--- config.mk ---
export PLATFORM = ihp-sg13g2
export DESIGN_NAME = mem_port_arbiter
export DESIGN_NICKNAME = d
export VERILOG_FILES = /design/src/rtl/mem_port_arbiter.sv
export SDC_FILE = /design/constraint.sdc
export NUM_CORES = 1
export LEC_CHECK = 0
export ABC_AREA = 0
export BUFFER_PORTS_ARGS = -buffer_cell sg13g2_buf_2
export CAP_MARGIN = 20
export CORE_ASPECT_RATIO = 0.8
export CORE_UTILIZATION = 50
export CTS_CLUSTER_DIAMETER = 120
export CTS_CLUSTER_SIZE = 8
export DETAILED_ROUTE_END_ITERATION = 8
export PLACE_DENSITY = 0.82
export SYNTH_ARGS = -nofsm -noshare
export SYNTH_HDL_FRONTEND = slang
export SYNTH_SLANG_ARGS = --single-unit
--- constraint.sdc ---
create_clock -name clk -period 1.45 [get_ports clk]
set_input_delay 0.29 -clock clk [delete_from_list [all_inputs] [get_ports clk]]
set_output_delay 0.29 -clock clk [all_outputs]
set_load 0.01 [all_outputs]
--- src/rtl/mem_port_arbiter.sv ---
// mem_port_arbiter: shares a single memory port between the instruction-fetch
// and load/store requesters. One access at a time, round-robin on ties,
// registered command and response, and a bounded wait on mem_ready.
module mem_port_arbiter #(
    parameter int DATA_WIDTH = 32,
    parameter int TIMEOUT    = 255
) (
    input  logic                  clk,
    input  logic                  reset,
    input  logic                  if_req,
    input  logic [DATA_WIDTH-1:0] if_addr,
    output logic                  if_ack,
    output logic [DATA_WIDTH-1:0] if_rdata,
    output logic                  if_err,
    input  logic                  d_req,
    input  logic                  d_store,
    input  logic [DATA_WIDTH-1:0] d_addr,
    input  logic [DATA_WIDTH-1:0] d_wdata,
    input  logic [1:0]            d_len,
    input  logic                  d_unsigned,
    output logic                  d_ack,
    output logic [DATA_WIDTH-1:0] d_rdata,
    output logic                  d_err,
    output logic [DATA_WIDTH-1:0] mem_addr,
    output logic [DATA_WIDTH-1:0] mem_wdata,
    output logic [1:0]            mem_len,
    output logic                  mem_unsigned,
    output logic                  mem_load,
    output logic                  mem_store,
    input  logic [DATA_WIDTH-1:0] mem_rdata,
    input  logic                  mem_ready
);

    typedef enum logic [1:0] {S_IDLE, S_BUSY, S_RESP} state_t;

    // Last BUSY cycle index before the access is abandoned.
    localparam logic [7:0] WAIT_LAST = 8'(TIMEOUT - 1);

    state_t                state_q;
    logic                  last_grant_q;   // 0 = fetch, 1 = data
    logic                  owner_q;        // 0 = fetch, 1 = data
    logic [7:0]            wait_cnt_q;
    logic [DATA_WIDTH-1:0] mem_addr_q, mem_wdata_q;
    logic [1:0]            mem_len_q;
    logic                  mem_unsigned_q, mem_load_q, mem_store_q;
    logic                  if_ack_q, if_err_q, d_ack_q, d_err_q;
    logic [DATA_WIDTH-1:0] if_rdata_q, d_rdata_q;
    logic                  grant_data_d;

    // Data wins when it is alone, or on a tie when fetch was granted last.
    always_comb begin
        grant_data_d = d_req && (!if_req || !last_grant_q);
    end

    // Arbiter FSM; every output is a register written here.
    always_ff @(posedge clk or negedge reset) begin
        if (!reset) begin
            state_q        <= S_IDLE;
            last_grant_q   <= 1'b0;
            owner_q        <= 1'b0;
            wait_cnt_q     <= '0;
            mem_addr_q     <= '0;
            mem_wdata_q    <= '0;
            mem_len_q      <= '0;
            mem_unsigned_q <= 1'b0;
            mem_load_q     <= 1'b0;
            mem_store_q    <= 1'b0;
            if_ack_q       <= 1'b0;
            if_err_q       <= 1'b0;
            if_rdata_q     <= '0;
            d_ack_q        <= 1'b0;
            d_err_q        <= 1'b0;
            d_rdata_q      <= '0;
        end else begin
            case (state_q)
                S_IDLE: begin
                    if (if_req || d_req) begin
                        state_q      <= S_BUSY;
                        owner_q      <= grant_data_d;
                        last_grant_q <= grant_data_d;
                        wait_cnt_q   <= '0;
                        if (grant_data_d) begin
                            mem_addr_q     <= d_addr;
                            mem_wdata_q    <= d_wdata;
                            mem_len_q      <= d_len;
                            mem_unsigned_q <= d_unsigned;
                            mem_load_q     <= !d_store;
                            mem_store_q    <= d_store;
                        end else begin
                            // Fetch is always an unsigned-agnostic full-word read.
                            mem_addr_q     <= if_addr;
                            mem_wdata_q    <= '0;
                            mem_len_q      <= 2'd3;
                            mem_unsigned_q <= 1'b0;
                            mem_load_q     <= 1'b1;
                            mem_store_q    <= 1'b0;
                        end
                    end
                end
                S_BUSY: begin
                    wait_cnt_q <= wait_cnt_q + 8'd1;
                    // mem_ready is checked first so it beats a same-cycle timeout.
                    if (mem_ready || (wait_cnt_q == WAIT_LAST)) begin
                        state_q     <= S_RESP;
                        mem_load_q  <= 1'b0;
                        mem_store_q <= 1'b0;
                        if (owner_q) begin
                            d_ack_q   <= 1'b1;
                            d_err_q   <= !mem_ready;
                            d_rdata_q <= (mem_ready && !mem_store_q) ? mem_rdata : '0;
                        end else begin
                            if_ack_q   <= 1'b1;
                            if_err_q   <= !mem_ready;
                            if_rdata_q <= mem_ready ? mem_rdata : '0;
                        end
                    end
                end
                S_RESP: begin
                    state_q    <= S_IDLE;
                    if_ack_q   <= 1'b0;
                    if_err_q   <= 1'b0;
                    if_rdata_q <= '0;
                    d_ack_q    <= 1'b0;
                    d_err_q    <= 1'b0;
                    d_rdata_q  <= '0;
                end
                default: state_q <= S_IDLE;
            endcase
        end
    end

    assign if_ack       = if_ack_q;
    assign if_rdata     = if_rdata_q;
    assign if_err       = if_err_q;
    assign d_ack        = d_ack_q;
    assign d_rdata      = d_rdata_q;
    assign d_err        = d_err_q;
    assign mem_addr     = mem_addr_q;
    assign mem_wdata    = mem_wdata_q;
    assign mem_len      = mem_len_q;
    assign mem_unsigned = mem_unsigned_q;
    assign mem_load     = mem_load_q;
    assign mem_store    = mem_store_q;

endmodule
==> impl_metrics.tcl, run 1 <==
set metrics [dict create \
    leakage_nw 590 \
    dieWidth_um 208 \
    syn_to_final_growth_pct 35.2 \
    ys_top_cells_by_area "dfrbpq_1, nand2_1, mux2_1" \
    ant_nets 0 \
    synth.distinct_cells 27 \
    die-area_um2 36100 \
    postSynthNetCount 771 \
    crit_arrival_ns 1.54 \
    gp_congestion 0.634 \
    cts.path.max_buffers 3 \
    pre_cts_ws_ns 0.153 \
    final_common_cell "buf_2" \
    skew_ns 0.00749 \
    hold_path_end "if_rdata[2]" \
    drt_iter0_drc 210 \
    tightest_slew_ns 0.384 \
    post-route-period-util 0.898 \
    hold_viol 0 \
    antenna_found_initial 0 \
    cp.required_ns 1.69 \
    wl_per_cell_um 29.3 \
    totalWireLength_um 29500 \
    drv_fanout 1 \
    vias 5767 \
    core_um2 23500 \
    ys_seq_elements 148 \
    yosys.area.top_type "dfrbpq_1" \
    maxSlewViolCount 0 \
    seqCellArea_um2 7250 \
    total_power_w 0.0171 \
    first_pass_iters 4 \
    dp.final_hpwl_um 23200 \
    ys_seq_area_frac 0.604 \
    peakVddDrop_uv 20300 \
    path_clk_slew_ns 0.02 \
    num_rows 36 \
    reg2reg_from "wait_cnt_q[3]" \
    cts_buffers 49 \
    layout_common_cells "buf_2, nand2_1, dfrbpq_1, o21ai_1, mux2_1" \
    grt-ovfl-total 0 \
    grt_usage 0.106 \
    design_area_um2 16200 \
    fmax_mhz 768 \
    ios 274 \
    cts-hold-fix-buffers 0 \
    cts.sinks 148 \
    grt_pass1_vias 6111 \
    outcome "finished with violations" \
    netlist_instances 634 \
    r2r.worst_path.cells 5 \
    n_tap_cell 0 \
    cp-startpoint "wait_cnt_q[3]" \
    syn_avg_cell_area_um2 18.9 \
    viasPerCell 5.72 \
    clock_latency_ns 0.37 \
    cap_viol_max_count 0 \
    crit_path_end_kind "register" \
    min_period_ns 1.30 \
    slew_headroom 0.847 \
    hold_class "in -> reg" \
    place_area_um2 14700 \
    cp_max_fo 8 \
    dieHeight_um 174 \
    postCtsSetupRepairBufs 0 \
    grt_start_max_net_pins 17 \
    diodes 0 \
    htreeDepth 5 \
    rsz0062_at_grt "false" \
    post-route-util 0.690 \
    drc_errors 0 \
    hold_path.startpoint "mem_rdata[2]" \
    nNetsFinal 1136 \
    setup_viol 0 \
    post_cts_resized 0 \
    netlist_area_um2 12000 \
    rr_endpoint "d_rdata[12]" \
    reg2reg_setup_slack_ns 0.15 \
    cts-root-buf "buf_8" \
    critPathKind "reg -> reg" \
    fill_cells 1077 \
    setup_slack_ns 0.148 \
    start_util 0.510 \
    worst_setup_path_start_kind "register" \
    hold_path_depth 3 \
    multi_input_area_um2 3960 \
    synth_top_area_share 0.604 \
    fin_setup_tns_ns 0 \
    io_buffers 273 \
    drive_gt1_frac 0.345 \
    cts_tree "done" \
    yosysWarnings 1 \
    power_density_nw_per_um2 1050 \
    violations "max-fanout violations" \
    grt_first_pass_wirelength_um 43800 \
]
-- area by class of cell --
| class | count | area share |
|---|---|---|
| multi-input cells | 398 | 0.244 |
| repair buffers | 357 | 0.197 |
| clock inverters | 12 | 0.00403 |
| flip-flops and latches | 148 | 0.447 |
| inverters | 45 | 0.0151 |
| clock buffers | 49 | 0.0927 |
-- metal layers --
layer | routed length [um] | part of all wire | GRT usage | up-vias
Metal1 | - | - | - | 2951
Metal2 | 14600 | 0.49 | 0.241 | 2712
Metal3 | 14500 | 0.49 | 0.188 | 104
Metal4 | 499 | 0.017 | 0 | 0
Metal5 | 0 | 0 | 0 | -
-- metrics by stage --
step                      instances  hold WS [ns]
after floorplan                 634         0.284
after global placement          948         0.271
after detailed placement        948         0.277
after CTS                      1009        0.0665
after global routing           1009        0.0634
final                          1009        0.0887
-- how the worst max path moves through the flow --
stage | cells after the start | end
final | 5 | d_rdata[12]
after global routing | 5 | d_rdata[12]
after CTS | 5 | d_rdata[12]
after detailed placement | 5 | d_rdata[12]
after global placement | 5 | d_rdata[13]
after floorplan | 7 | d_rdata[21]
-- state kept, by name (all words and copies together) (netlist names) --
signal	cells
if_rdata	32
owner_q	1
mem_wdata	32
mem_store	1
if_ack	1
mem_len	2
mem_unsigned	1
d_err	1
state_q	2
wait_cnt_q	8
d_ack	1
mem_addr	32
mem_load	1
d_rdata	32
if_err	1
-- power by group --
part	internal, W	switching, W
Sequential	0.00777	0.000617
Combinational	0.00191	0.00209
Clock	0.00329	0.00142
Total	0.0130	0.00413
-- cells in the mapped netlist --
library cell,instances
nand2_1,165
dfrbpq_1,148
o21ai_1,104
mux2_1,65
inv_1,45
buf_2,17
buf_1,12
nor2_1,10
a21oi_1,8
buf_8,7
buf_4,6
nand3_1,6
a21o_1,5
a22oi_1,5
nand2b_1,5
nor4_1,5
nor2b_1,4
nor3_1,4
a21oi_2,2
nand4_1,2
nor3_2,2
or3_1,2
and2_1,1
buf_16,1
nand2b_2,1
nand3b_1,1
or2_1,1
-- cell families (layout without fill, tap and decap cells) --
logic type      count (synthesis)  in the layout  share of synthesized area
simple gates                  209            209                      0.135
compound gates                124            124                     0.0969
buf+inv                        88            463                     0.0653
flops                         148            148                      0.604
mux                            65             65                     0.0983
-- critical path: stages (launching register included) --
cell and delay, ns:
dfrbpq_1 0.22, nand4_1 0.15, or3_1 0.26, a21oi_2 0.22, buf_1 0.23, o21ai_1 0.10
(Power assumes the default switching activity.)
==> run 2, diff against run 1 <==
==> constraint.sdc (replaced) <==
create_clock -name clk -period 1.45 [get_ports clk]
set_input_delay 0.2175 -clock clk [delete_from_list [all_inputs] [get_ports clk]]
set_output_delay 0.2175 -clock clk [all_outputs]
set_load 0.01 [all_outputs]
==> impl_metrics.tcl, run 2 (synthesized netlist as in run 1, its figures left out) <==
set metrics [dict create \
    cts_buffers 49 \
    totalWireLength_um 30200 \
    maxSlewViolCount 0 \
    crit_path_end_kind "register" \
    gp_congestion 0.623 \
    setup_viol 0 \
    hold_path_depth 3 \
    cts.path.max_buffers 3 \
    io_buffers 273 \
    cts.sinks 148 \
    r2r.worst_path.cells 5 \
    nNetsFinal 1163 \
    post-route-period-util 0.904 \
    grt_start_max_net_pins 17 \
    layout_common_cells "buf_2, nand2_1, dfrbpq_1, o21ai_1, buf_1" \
    tightest_slew_ns 0.369 \
    fin_setup_tns_ns 0 \
    grt_pass1_vias 6169 \
    skew_ns 0.00779 \
    path_clk_slew_ns 0.03 \
    ant_nets 0 \
    reg2reg_setup_slack_ns 0.14 \
    vias 5855 \
    first_pass_iters 4 \
    routedLengthmetal2_um 14800 \
    viasPerCell 5.65 \
    violations "max-fanout violations" \
    diodes 0 \
    dieHeight_um 174 \
    grt-ovfl-total 0 \
    drc_errors 0 \
    wl_per_cell_um 29.1 \
    syn_to_final_growth_pct 38.5 \
    antenna_found_initial 0 \
    drive_gt1_frac 0.334 \
    hold_path_end "d_rdata[15]" \
    dieWidth_um 208 \
    min_period_ns 1.31 \
    hold_class "in -> reg" \
    peakVddDrop_uv 14200 \
    rsz0062_at_grt "false" \
    wl_metal3_um 14600 \
    power_density_nw_per_um2 1040 \
    num_rows 36 \
    drv_fanout 1 \
    cts_tree "done" \
    grt_usage 0.107 \
    drt_iter0_drc 271 \
    post_cts_resized 0 \
    place_inst 958 \
    finalNonFillerCells 1036 \
    grt_first_pass_wirelength_um 44000 \
    leakage_nw 589 \
    clock_latency_ns 0.37 \
    critPathKind "reg -> reg" \
    cp.required_ns 1.69 \
    dp.final_hpwl_um 23400 \
    reg2reg_from "state_q[0]" \
    crit_arrival_ns 1.55 \
    htreeDepth 5 \
    start_util 0.510 \
    worst_setup_path_start_kind "register" \
    cap_viol_max_count 0 \
    n_tap_cell 0 \
    hold_viol 0 \
    slew_headroom 0.853 \
    route.metal4.wl_um 780 \
    final_common_cell "buf_2" \
    cp_max_fo 8 \
    fmax_mhz 763 \
    rr_endpoint "d_rdata[1]" \
    die-area_um2 36100 \
    ios 274 \
    hold_path.startpoint "mem_rdata[15]" \
    core_um2 23500 \
    cts-root-buf "buf_8" \
    cp-startpoint "state_q[0]" \
    outcome "finished with violations" \
]
[run 2: worst max path at each step]
stage                       end  slack [ns]  cells after the start
floorplan           d_rdata[21]        0.37                      7
global placement    mem_addr[9]        0.23                      6
detailed placement  d_rdata[22]        0.18                      5
CTS                  d_rdata[1]        0.17                      5
global route         d_rdata[1]        0.05                      5
finish               d_rdata[1]        0.14                      5
[run 2: metal layers]
metal	share of wire	GRT usage	up-vias
Metal5	0.00066	0	-
Metal4	0.026	0	6
Metal1	-	-	3004
Metal2	0.49	0.242	2695
Metal3	0.48	0.189	150
[run 2: final cells by class]
type | count | area, um^2
Sequential cell | 148 | 7250
Fill cell | 998 | 6900
Multi-Input combinational cell | 398 | 3960
Timing Repair Buffer | 384 | 3580
Clock buffer | 49 | 1500
Inverter | 45 | 245
Clock inverter | 12 | 65.3
[run 2: power by group]
part,internal (W),total [W],switching [W]
logic,0.00198,0.00410,0.00212
registers,0.00777,0.00838,0.000616
clock network,0.00329,0.00472,0.00143
[run 2: worst max-delay path, cell delays in order (launching register included)]
cell and delay [ns]:
dfrbpq_1 0.25, nand3b_1 0.23, nor3_2 0.29, buf_1 0.25
nand2_1 0.11, o21ai_1 0.05
[run 2: timing repair]
item	CTS	global route
setup buffers	0	0
hold endpoints to repair	2	17
hold buffers	2	15
[run 2: stage by stage]
| stage | area [um^2] | util | hold slack [ns] | setup slack, ns | total power (W) |
|---|---|---|---|---|---|
| 2_1_floorplan | 12000 | - | 0.284 | 0.368 | 0.0105 |
| 3_3_place_gp | 14800 | 0.628 | 0.271 | 0.229 | 0.0123 |
| 3_5_place_dp | 14800 | 0.628 | 0.279 | 0.175 | 0.0124 |
| 4_1_cts | 16400 | 0.696 | 0.0000844 | 0.173 | 0.0172 |
| 5_1_grt | 16600 | 0.706 | 0.000586 | 0.0492 | 0.0179 |
| 6_report | 16600 | 0.706 | 0.0221 | 0.139 | 0.0172 |
==> run 3, diff against run 2 <==
--- a/config.mk
+++ b/config.mk
@@ -14,6 +14,7 @@
 export CTS_CLUSTER_SIZE = 8
 export DETAILED_ROUTE_END_ITERATION = 8
 export PLACE_DENSITY = 0.82
+export RECOVER_POWER = 25
 export SYNTH_ARGS = -nofsm -noshare
 export SYNTH_HDL_FRONTEND = slang
 export SYNTH_SLANG_ARGS = --single-unit
==> impl_metrics.tcl, run 3 (synthesized netlist as in run 1, its figures left out) <==
set metrics [dict create \
    setup_viol 0 \
    critPathKind "reg -> reg" \
    ios 274 \
    start_util 0.510 \
    core_um2 23500 \
    hold_path.startpoint "mem_rdata[15]" \
    crit_arrival_ns 1.54 \
    ant_nets 0 \
    outcome "finished with violations" \
    syn_to_final_growth_pct 38.1 \
    switching_share 0.242 \
    rsz0062_at_grt "false" \
    grt_use_metal2 0.242 \
    tightest_slew_ns 0.369 \
    rr_endpoint "d_rdata[1]" \
    peakVddDrop_uv 14200 \
    cp.required_ns 1.69 \
    viasPerCell 5.63 \
    reg2reg_setup_slack_ns 0.14 \
    critPathBufInv 1 \
    fin_setup_tns_ns 0 \
    wl_per_cell_um 29.1 \
    p_clk_frac 0.275 \
    hold_class "in -> reg" \
    clock_latency_ns 0.37 \
    io_buffers 273 \
    path_delay_family "simple AND/OR/NAND/NOR gates" \
    post-route-period-util 0.900 \
    path_clk_slew_ns 0.03 \
    slew_headroom 0.853 \
    cts_tree "done" \
    critical_path.max_stage_delay_ns 0.28 \
    p_sw_w 0.00417 \
    cap_viol_max_count 0 \
    cp_max_fo 8 \
    antenna_found_initial 0 \
    maxSlewViolCount 0 \
    grt_usage 0.107 \
    cp_slowest_cell "nor3_2" \
    worst_setup_path_start_kind "register" \
    use_metal4 0 \
    grtUsagemetal3 0.189 \
    place_area_um2 14800 \
    hold_viol 0 \
    critical_path.cell_chain "nand3b_1 -> nor3_2 -> buf_1 -> nand2_1 -> o21ai_1" \
    drv_fanout 1 \
    busiest_layer "Metal2" \
    vias 5837 \
    postCtsSetupRepairBufs 0 \
    reg2reg_from "state_q[0]" \
    p_int_w 0.0130 \
    hold_path_end "d_rdata[15]" \
    violations "max-fanout violations" \
    skew_ns 0.00808 \
    crit_path_end_kind "register" \
    layout_common_cells "buf_2, nand2_1, dfrbpq_1, o21ai_1, buf_1" \
    final_common_cell "buf_2" \
    diodes 0 \
    min_period_ns 1.31 \
    drt_iter0_drc 278 \
    cts-root-buf "buf_8" \
    grt_first_pass_wirelength_um 44000 \
    grt_pass1_vias 6169 \
    cts-hold-fix-buffers 2 \
    fmax_mhz 766 \
    n_tap_cell 0 \
    design_area_um2 16600 \
    die-area_um2 36100 \
    cts.sinks 148 \
    dieWidth_um 208 \
    cts.path.max_buffers 3 \
    gp_congestion 0.623 \
    grt_start_max_net_pins 17 \
    drive_gt1_frac 0.329 \
    num_rows 36 \
    post_cts_resized 0 \
    hold_path_depth 3 \
    leakage_nw 589 \
    pwr-share-seq 0.488 \
    grt-ovfl-total 0 \
    r2r.worst_path.cells 5 \
    comb_power_share 0.238 \
    power_density_nw_per_um2 1040 \
    first_pass_iters 4 \
    totalWireLength_um 30100 \
    dp.final_hpwl_um 23400 \
    dieHeight_um 174 \
    drc_errors 0 \
    cts_buffers 49 \
    htreeDepth 5 \
    nNetsFinal 1163 \
]
-- run 3: layer usage --
metal	share of wire	vias up	wire, um
Metal1	-	3001	-
Metal2	0.49	2688	14700
Metal3	0.48	148	14600
Metal4	0.028	0	848
Metal5	0	-	0
-- run 3: metrics by stage --
step / hold slack, ns / total power, W / setup slack, ns / utilization / cells
final: 0.0209 / 0.0172 / 0.145 / 0.705 / 1036
after global routing: 0.000586 / 0.0179 / 0.0492 / 0.705 / 1036
after CTS: 0.0000844 / 0.0172 / 0.173 / 0.696 / 1021
after detailed placement: 0.279 / 0.0124 / 0.175 / 0.628 / 958
after global placement: 0.271 / 0.0123 / 0.229 / 0.628 / 958
after floorplan: 0.284 / 0.0105 / 0.368 / - / 634
-- run 3: power groups by stage --
stage / Clock, W / Sequential, W / Combinational (W)
CTS: 0.00475 / 0.00838 / 0.00407
finish: 0.00472 / 0.00838 / 0.00409
global route: 0.00497 / 0.00850 / 0.00443
detailed placement: 0 / 0.00840 / 0.00404
floorplan: 0 / 0.00855 / 0.00192
global placement: 0 / 0.00838 / 0.00393
-- run 3: worst max path at each step --
stage | from | end | slack [ns] | cells past startpoint
detailed placement | wait_cnt_q[2] | d_rdata[22] | 0.18 | 5
floorplan | wait_cnt_q[0] | d_rdata[21] | 0.37 | 7
global placement | if_req | mem_addr[9] | 0.23 | 6
finish | state_q[0] | d_rdata[1] | 0.14 | 5
global route | state_q[0] | d_rdata[1] | 0.05 | 5
CTS | state_q[0] | d_rdata[1] | 0.17 | 5
-- run 3: worst min-delay path, cell delays in order --
cell	delay, ns
buf_2	0.06
nand2_1	0.03
o21ai_1	0.04
-- run 3: layout make-up --
cell class	instances	area, um^2
sequential	148	7250
fill	1004	6940
multi-input combinational	398	3960
timing repair buffer	384	3550
clock buffer	49	1500
inverter	45	245
clock inverter	12	65.3
